--- src/rtl/dmem_arbiter_if.sv ---
`default_nettype none
// +-----------------------------------------------------------------------+
// | Module   : dmem_arbiter_if                                            |
// | Brief    : Two-requester data-memory bus plus memory-side port.       |
// | Revision : 1.0                                                       |
// +-----------------------------------------------------------------------+
interface dmem_arbiter_if #(
    parameter int ADDR_W = 10,
    parameter int DATA_W = 32
);
    logic              r0_req;
    logic              r0_we;
    logic [ADDR_W-1:0] r0_addr;
    logic [DATA_W-1:0] r0_wdata;
    logic              r0_lock;
    logic              r0_gnt;
    logic              r0_rvalid;
    logic [DATA_W-1:0] r0_rdata;

    logic              r1_req;
    logic              r1_we;
    logic [ADDR_W-1:0] r1_addr;
    logic [DATA_W-1:0] r1_wdata;
    logic              r1_lock;
    logic              r1_gnt;
    logic              r1_rvalid;
    logic [DATA_W-1:0] r1_rdata;

    logic              mem_we;
    logic [ADDR_W-1:0] mem_addr;
    logic [DATA_W-1:0] mem_wdata;
    logic [DATA_W-1:0] mem_rdata;

    logic              owner;
    logic              locked;

    modport slave (
        input  r0_req, r0_we, r0_addr, r0_wdata, r0_lock,
        input  r1_req, r1_we, r1_addr, r1_wdata, r1_lock,
        input  mem_rdata,
        output r0_gnt, r0_rvalid, r0_rdata,
        output r1_gnt, r1_rvalid, r1_rdata,
        output mem_we, mem_addr, mem_wdata,
        output owner, locked
    );

    modport master (
        output r0_req, r0_we, r0_addr, r0_wdata, r0_lock,
        output r1_req, r1_we, r1_addr, r1_wdata, r1_lock,
        output mem_rdata,
        input  r0_gnt, r0_rvalid, r0_rdata,
        input  r1_gnt, r1_rvalid, r1_rdata,
        input  mem_we, mem_addr, mem_wdata,
        input  owner, locked
    );
endinterface
`default_nettype wire

--- src/rtl/dmem_arbiter.sv ---
`default_nettype none
// +-----------------------------------------------------------------------+
// | Module   : dmem_arbiter                                               |
// | Brief    : Round-robin 2:1 data-memory arbiter with bounded locking.  |
// | Revision : 1.0                                                       |
// +-----------------------------------------------------------------------+
module dmem_arbiter #(
    parameter int ADDR_W   = 10,
    parameter int DATA_W   = 32,
    parameter int MAX_LOCK = 8
) (
    input  wire logic      clk,
    input  wire logic      rst,
    dmem_arbiter_if.slave  bus
);
    localparam logic [7:0] c_MAX_LOCK = 8'(MAX_LOCK);

    logic              r_owner;
    logic              r_locked;
    logic [7:0]        r_cnt;
    logic              r_rvalid0;
    logic              r_rvalid1;
    logic [DATA_W-1:0] r_rdata0;
    logic [DATA_W-1:0] r_rdata1;

    logic              w_gnt0;
    logic              w_gnt1;
    logic              w_any;
    logic              w_we;
    logic [ADDR_W-1:0] w_addr;
    logic [DATA_W-1:0] w_wdata;
    logic              w_lock_in;
    logic [7:0]        w_cnt_inc;

    // While locked only the owner may win; otherwise contention goes to the non-owner.
    always_comb begin
        w_gnt0 = 1'b0;
        w_gnt1 = 1'b0;
        if (!rst) begin
            if (r_locked) begin
                w_gnt0 = bus.r0_req && !r_owner;
                w_gnt1 = bus.r1_req &&  r_owner;
            end else if (bus.r0_req && bus.r1_req) begin
                w_gnt0 =  r_owner;
                w_gnt1 = !r_owner;
            end else begin
                w_gnt0 = bus.r0_req;
                w_gnt1 = bus.r1_req;
            end
        end
    end

    always_comb begin
        w_we      = 1'b0;
        w_addr    = '0;
        w_wdata   = '0;
        w_lock_in = 1'b0;
        if (w_gnt0) begin
            w_we      = bus.r0_we;
            w_addr    = bus.r0_addr;
            w_wdata   = bus.r0_wdata;
            w_lock_in = bus.r0_lock;
        end else if (w_gnt1) begin
            w_we      = bus.r1_we;
            w_addr    = bus.r1_addr;
            w_wdata   = bus.r1_wdata;
            w_lock_in = bus.r1_lock;
        end
    end

    assign w_any     = w_gnt0 || w_gnt1;
    assign w_cnt_inc = r_cnt + 8'd1;

    always_ff @(posedge clk) begin
        if (rst) begin
            r_owner   <= 1'b1;
            r_locked  <= 1'b0;
            r_cnt     <= 8'd0;
            r_rvalid0 <= 1'b0;
            r_rvalid1 <= 1'b0;
            r_rdata0  <= '0;
            r_rdata1  <= '0;
        end else begin
            r_rvalid0 <= w_gnt0 && !bus.r0_we;
            r_rvalid1 <= w_gnt1 && !bus.r1_we;
            if (w_gnt0 && !bus.r0_we) begin
                r_rdata0 <= bus.mem_rdata;
            end
            if (w_gnt1 && !bus.r1_we) begin
                r_rdata1 <= bus.mem_rdata;
            end
            if (w_any) begin
                r_owner <= w_gnt1;
            end
            // A locked grant continues only while lock is held and the cap is not reached.
            if (r_locked) begin
                if (w_any && w_lock_in && (w_cnt_inc != c_MAX_LOCK)) begin
                    r_cnt <= w_cnt_inc;
                end else begin
                    r_locked <= 1'b0;
                    r_cnt    <= 8'd0;
                end
            end else if (w_any && w_lock_in && (c_MAX_LOCK != 8'd1)) begin
                r_locked <= 1'b1;
                r_cnt    <= 8'd1;
            end
        end
    end

    assign bus.r0_gnt    = w_gnt0;
    assign bus.r1_gnt    = w_gnt1;
    assign bus.r0_rvalid = r_rvalid0;
    assign bus.r1_rvalid = r_rvalid1;
    assign bus.r0_rdata  = r_rdata0;
    assign bus.r1_rdata  = r_rdata1;
    assign bus.mem_we    = w_we;
    assign bus.mem_addr  = w_addr;
    assign bus.mem_wdata = w_wdata;
    assign bus.owner     = r_owner;
    assign bus.locked    = r_locked;
endmodule
`default_nettype wire

--- src/flat_wrapper.sv ---
// flat-port wrapper written by rule: the top's interface ports become plain ports
module dmem_arbiter_flat 
#(
    parameter int ADDR_W   = 10,
    parameter int DATA_W   = 32,
    parameter int MAX_LOCK = 8
)
  (clk, rst, bus_r0_req, bus_r0_we, bus_r0_addr, bus_r0_wdata, bus_r0_lock, bus_r1_req, bus_r1_we, bus_r1_addr, bus_r1_wdata, bus_r1_lock, bus_mem_rdata, bus_r0_gnt, bus_r0_rvalid, bus_r0_rdata, bus_r1_gnt, bus_r1_rvalid, bus_r1_rdata, bus_mem_we, bus_mem_addr, bus_mem_wdata, bus_owner, bus_locked);
  dmem_arbiter_if #(.ADDR_W(ADDR_W), .DATA_W(DATA_W)) bus_i ();
  input  wire logic clk;
  input  wire logic rst;
  input wire logic [$bits(bus_i.r0_req)-1:0] bus_r0_req;
  input wire logic [$bits(bus_i.r0_we)-1:0] bus_r0_we;
  input wire logic [$bits(bus_i.r0_addr)-1:0] bus_r0_addr;
  input wire logic [$bits(bus_i.r0_wdata)-1:0] bus_r0_wdata;
  input wire logic [$bits(bus_i.r0_lock)-1:0] bus_r0_lock;
  input wire logic [$bits(bus_i.r1_req)-1:0] bus_r1_req;
  input wire logic [$bits(bus_i.r1_we)-1:0] bus_r1_we;
  input wire logic [$bits(bus_i.r1_addr)-1:0] bus_r1_addr;
  input wire logic [$bits(bus_i.r1_wdata)-1:0] bus_r1_wdata;
  input wire logic [$bits(bus_i.r1_lock)-1:0] bus_r1_lock;
  input wire logic [$bits(bus_i.mem_rdata)-1:0] bus_mem_rdata;
  output wire logic [$bits(bus_i.r0_gnt)-1:0] bus_r0_gnt;
  output wire logic [$bits(bus_i.r0_rvalid)-1:0] bus_r0_rvalid;
  output wire logic [$bits(bus_i.r0_rdata)-1:0] bus_r0_rdata;
  output wire logic [$bits(bus_i.r1_gnt)-1:0] bus_r1_gnt;
  output wire logic [$bits(bus_i.r1_rvalid)-1:0] bus_r1_rvalid;
  output wire logic [$bits(bus_i.r1_rdata)-1:0] bus_r1_rdata;
  output wire logic [$bits(bus_i.mem_we)-1:0] bus_mem_we;
  output wire logic [$bits(bus_i.mem_addr)-1:0] bus_mem_addr;
  output wire logic [$bits(bus_i.mem_wdata)-1:0] bus_mem_wdata;
  output wire logic [$bits(bus_i.owner)-1:0] bus_owner;
  output wire logic [$bits(bus_i.locked)-1:0] bus_locked;
  assign bus_i.r0_req = bus_r0_req;
  assign bus_i.r0_we = bus_r0_we;
  assign bus_i.r0_addr = bus_r0_addr;
  assign bus_i.r0_wdata = bus_r0_wdata;
  assign bus_i.r0_lock = bus_r0_lock;
  assign bus_i.r1_req = bus_r1_req;
  assign bus_i.r1_we = bus_r1_we;
  assign bus_i.r1_addr = bus_r1_addr;
  assign bus_i.r1_wdata = bus_r1_wdata;
  assign bus_i.r1_lock = bus_r1_lock;
  assign bus_i.mem_rdata = bus_mem_rdata;
  assign bus_r0_gnt = bus_i.r0_gnt;
  assign bus_r0_rvalid = bus_i.r0_rvalid;
  assign bus_r0_rdata = bus_i.r0_rdata;
  assign bus_r1_gnt = bus_i.r1_gnt;
  assign bus_r1_rvalid = bus_i.r1_rvalid;
  assign bus_r1_rdata = bus_i.r1_rdata;
  assign bus_mem_we = bus_i.mem_we;
  assign bus_mem_addr = bus_i.mem_addr;
  assign bus_mem_wdata = bus_i.mem_wdata;
  assign bus_owner = bus_i.owner;
  assign bus_locked = bus_i.locked;
  dmem_arbiter #(.ADDR_W(ADDR_W), .DATA_W(DATA_W), .MAX_LOCK(MAX_LOCK)) u_core (.clk(clk), .rst(rst), .bus(bus_i));
endmodule
--- config.mk ---
export PLATFORM = asap7
export DESIGN_NAME = dmem_arbiter_flat
export DESIGN_NICKNAME = d
export VERILOG_FILES = /design/src/rtl/dmem_arbiter_if.sv /design/src/rtl/dmem_arbiter.sv /design/src/flat_wrapper.sv
export SDC_FILE = /design/constraint.sdc
export NUM_CORES = 1
export LEC_CHECK = 0
export ABC_CLOCK_PERIOD_IN_PS = 1060
export BUFFER_PORTS_ARGS = -buffer_cell BUFx2_ASAP7_75t_R
export CORE_ASPECT_RATIO = 1.5
export CORE_MARGIN = 1.5
export CORE_UTILIZATION = 50
export CORNER = TC
export DETAILED_ROUTE_END_ITERATION = 12
export GPL_ROUTABILITY_DRIVEN = 0
export MAX_ROUTING_LAYER = M5
export PLACE_DENSITY = 0.86
export SLEW_MARGIN = 20
export SYNTH_ARGS = -nofsm -noshare
export SYNTH_HDL_FRONTEND = slang
export SYNTH_SLANG_ARGS = --single-unit
--- constraint.sdc ---
# times in ps, capacitances in fF
create_clock -name clk -period 1060 [get_ports clk]
set_input_delay 318 -clock clk [delete_from_list [all_inputs] [get_ports clk]]
set_output_delay 318 -clock clk [all_outputs]
set_load 10 [all_outputs]
==> metrics.log <==
INFO  metric outcome = completed
INFO  metric overflow = 0
INFO  metric clk_transition_reported_paths = 25 ps
INFO  metric cts_h_tree_depth = 3
INFO  metric crit_buf_inv = 4
INFO  metric floorplan.die.width = 11.4 um
INFO  metric worst-slew-pin-transition = 248 ps
INFO  metric static-leakage-power = 70.8 nW
INFO  metric timing.hold.worst.class = flip-flop to flip-flop
INFO  metric detailedPlacementHpwl = 1390 um
INFO  metric final_cell_count_no_fill = 735
INFO  metric detail_route.iter0.violations = 264
INFO  metric grt_first_pass_wirelength = 2600 um
INFO  metric synth_top_cell_area_share = 41.6%
INFO  metric critical_path_required = 742 ps
INFO  metric setup_repair_after_global_routing_missed_its_margin = no
INFO  metric cap_violations = 0
INFO  metric fp.dieH = 15.6 um
INFO  metric m2_length = 573 um
INFO  metric critical_path.cell_chain = BUFx2 -> INVx8 -> AND4x1 -> BUFx6f -> AO32x1 -> BUFx2
INFO  metric cell_taking_the_most_area_after_synthesis = DFFHQNx1
INFO  metric critical_path.max_stage_delay = 75 ps
INFO  metric maximum_number_of_pins_on_one_net_before_global_route_repair = 72
INFO  metric critical_path_fanouts_max = 71
INFO  metric setup_tns = 0 ps
INFO  metric max-vdd-ir-drop = 931 uV
INFO  metric post-route-period-util = 86.6%
INFO  metric numClockSinks = 76
INFO  metric critical_path.startpoint_type = primary input
INFO  metric cts-root-to-sink-buffers = 2
INFO  metric io_pins = 237
INFO  metric design.final.nets = 763
INFO  metric yosysUniqueCellTypes = 29
INFO  metric number_of_instances_in_the_placed_design = 712
INFO  metric via_count_of_the_first_global_routing_pass = 4803
INFO  metric ctsResizeCount = 0
INFO  metric power_per_cell_area = 2980 mW/mm2
INFO  metric cts_buffers = 9
INFO  metric dr.pass1.iters = 4
INFO  metric die_area = 179 um2
INFO  metric final_hold_viol_count = 0
INFO  metric synth_seq_cells = 76
INFO  metric crit_path_top_delay_cell = AND4x1
INFO  metric layout-drive-gt1-share = 57.9%
INFO  metric floorplan.core_area = 104 um2
INFO  metric crit_path_frequent_cell = BUFx2
INFO  metric final.setup_skew = 3.48 ps
INFO  metric crit_arrival = 600 ps
INFO  metric yosysSeqAreaShare = 41.6%
INFO  metric drt_drc_violations_left = 0
INFO  metric vias_per_cell = 7.14
INFO  metric min_period = 918 ps
INFO  metric worst_skew_pair.late_latency = 62 ps
INFO  metric most_frequent_standard_cell_in_the_layout_excluding_fill_and_tap_cells = BUFx2
INFO  metric mean_area_per_synthesized_cell = 0.126 um2
INFO  metric power = 0.216 mW
INFO  metric cts_tree = done
INFO  metric areaGrowthSynthToFinish = 36.4%
INFO  metric critical-path-top-delay-family = buffers and inverters
INFO  metric critPathKind = primary input to primary output
INFO  metric cts_hold_buf = 0
INFO  metric cp-end-kind = primary output
INFO  metric insertedDiodeCount = 0
INFO  metric synthesis.area = 53.2 um2
INFO  metric ys_warns = 1
INFO  metric routed-via-count = 5246
INFO  metric netlist_top_cells_area = DFFHQNx1 42%, OA211x2 15%, AO32x1 9.6%, INVx1 6.4%, AO21x1 5.6%
INFO  metric final-max-slew-violation-count = 0
INFO  metric setup_slack = 142 ps
INFO  metric routed.top_layer = M5
INFO  metric mostFrequentLayoutCells = 237 x BUFx2, 78 x INVx1, 76 x DFFHQNx1
INFO  metric detail-route-antenna-nets = 0
INFO  metric timing.slew.headroom = 22.4%
INFO  metric fin_worst_hold_slack = 75.5 ps
INFO  metric synthesis.instances = 424
INFO  metric routed-wl-m3 = 764 um
INFO  metric placement.io_buffers = 236
INFO  metric wire_length_per_cell = 2.42 um
INFO  metric initial_utilization = 51.2%
INFO  metric m4_length = 234 um
INFO  metric placement_rows = 46
INFO  metric grt_util_all_layers = 14.9%
INFO  metric peak_clock_frequency_supported_by_timing = 1.09 GHz
INFO  metric clockRootBuffer = BUFx4
INFO  metric wl = 1780 um
INFO  metric dpl_worst_slack = 148 ps
INFO  metric cts_setup_buffers = 0
INFO  metric setup_viol = 0
INFO  metric postSynthNetCount = 548
area by class of cell:
class | instances | area [um2]
clock inverter | 3 | 0.248
timing repair buffer | 246 | 18.6
fill | 571 | 31.3
tap | 92 | 2.68
sequential | 76 | 22.2
clock buffer | 12 | 1.31
multi-input combinational | 225 | 23.9
inverter | 81 | 3.70
cells in the mapped netlist:
cell / number
BUFx6f: 3
OAI21x1: 1
AO32x1: 44
OA33x2: 1
OR4x1: 4
OR3x1: 9
NAND2x1: 8
INVx1: 78
OA211x2: 68
NOR3x1: 1
BUFx2: 38
AO21x1: 34
AOI21x1: 3
INVx8: 1
OR2x2: 32
AO211x2: 1
NAND3x1: 2
INVx4: 1
AND2x2: 1
OA21x2: 3
INVx2: 1
DFFHQNx1: 76
AND4x1: 3
AND5x1: 3
BUFx12f: 1
XNOR2x2: 2
NOR2x1: 1
OR5x1: 1
AND3x1: 3
per-layer routing:
layer / GRT usage, % / vias to the layer above
M1: - / 1937
M2: 22.3 / 2685
M3: 20.8 / 449
M4: 6.33 / 175
M5: 7.12 / 0
M6: - / 0
M7: - / -
kinds of logic after synthesis:
group	count (synthesis)	synth area share, %
flops	76	41.6
xor+xnor	2	0.603
compound gates	155	32.3
simple gates	68	12.0
buf+inv	123	13.5
power breakdown:
group | internal [mW] | switching (mW)
combinational | 0.0239 | 0.0474
clock | 0.0232 | 0.0294
sequential | 0.0902 | 0.00197
metrics by stage:
stage | instance area, um2 | util (%)
finish | 72.6 | 69.8
global route | 72.6 | 69.8
CTS | 71.4 | 68.7
detailed placement | 69.9 | 67.2
global placement | 69.9 | 67.2
floorplan | 53.2 | -
tightest hold or removal path: stages, from the launching register on:
cell and delay (ps):
DFFHQNx1 50, INVx1 10, OA211x2 31
registers in the layout (all words and copies together) (netlist names):
| name | cells |
|---|---|
| u_core.bus.locked | 1 |
| u_core.r_cnt | 8 |
| u_core.bus.r1_rdata | 32 |
| u_core.bus.r0_rdata | 32 |
| u_core.bus.owner | 1 |
| u_core.bus.r0_rvalid | 1 |
| u_core.bus.r1_rvalid | 1 |
worst paths after layout:
path	startpoint	endpoint	slack, ps	cells past startpoint
setup reg to reg	u_core.bus.locked$_SDFF_PP0_	u_core.r_cnt[7]$_SDFFE_PP0P_	622	5
setup / recovery	rst	bus_mem_wdata[30]	142	6
hold / removal	u_core.bus.r1_rdata[19]$_SDFFE_PP0P_	u_core.bus.r1_rdata[19]$_SDFFE_PP0P_	75	2
hold reg to reg	u_core.bus.r1_rdata[19]$_SDFFE_PP0P_	u_core.bus.r1_rdata[19]$_SDFFE_PP0P_	75	2
No activity file was read; power rests on OpenSTA's default activity.
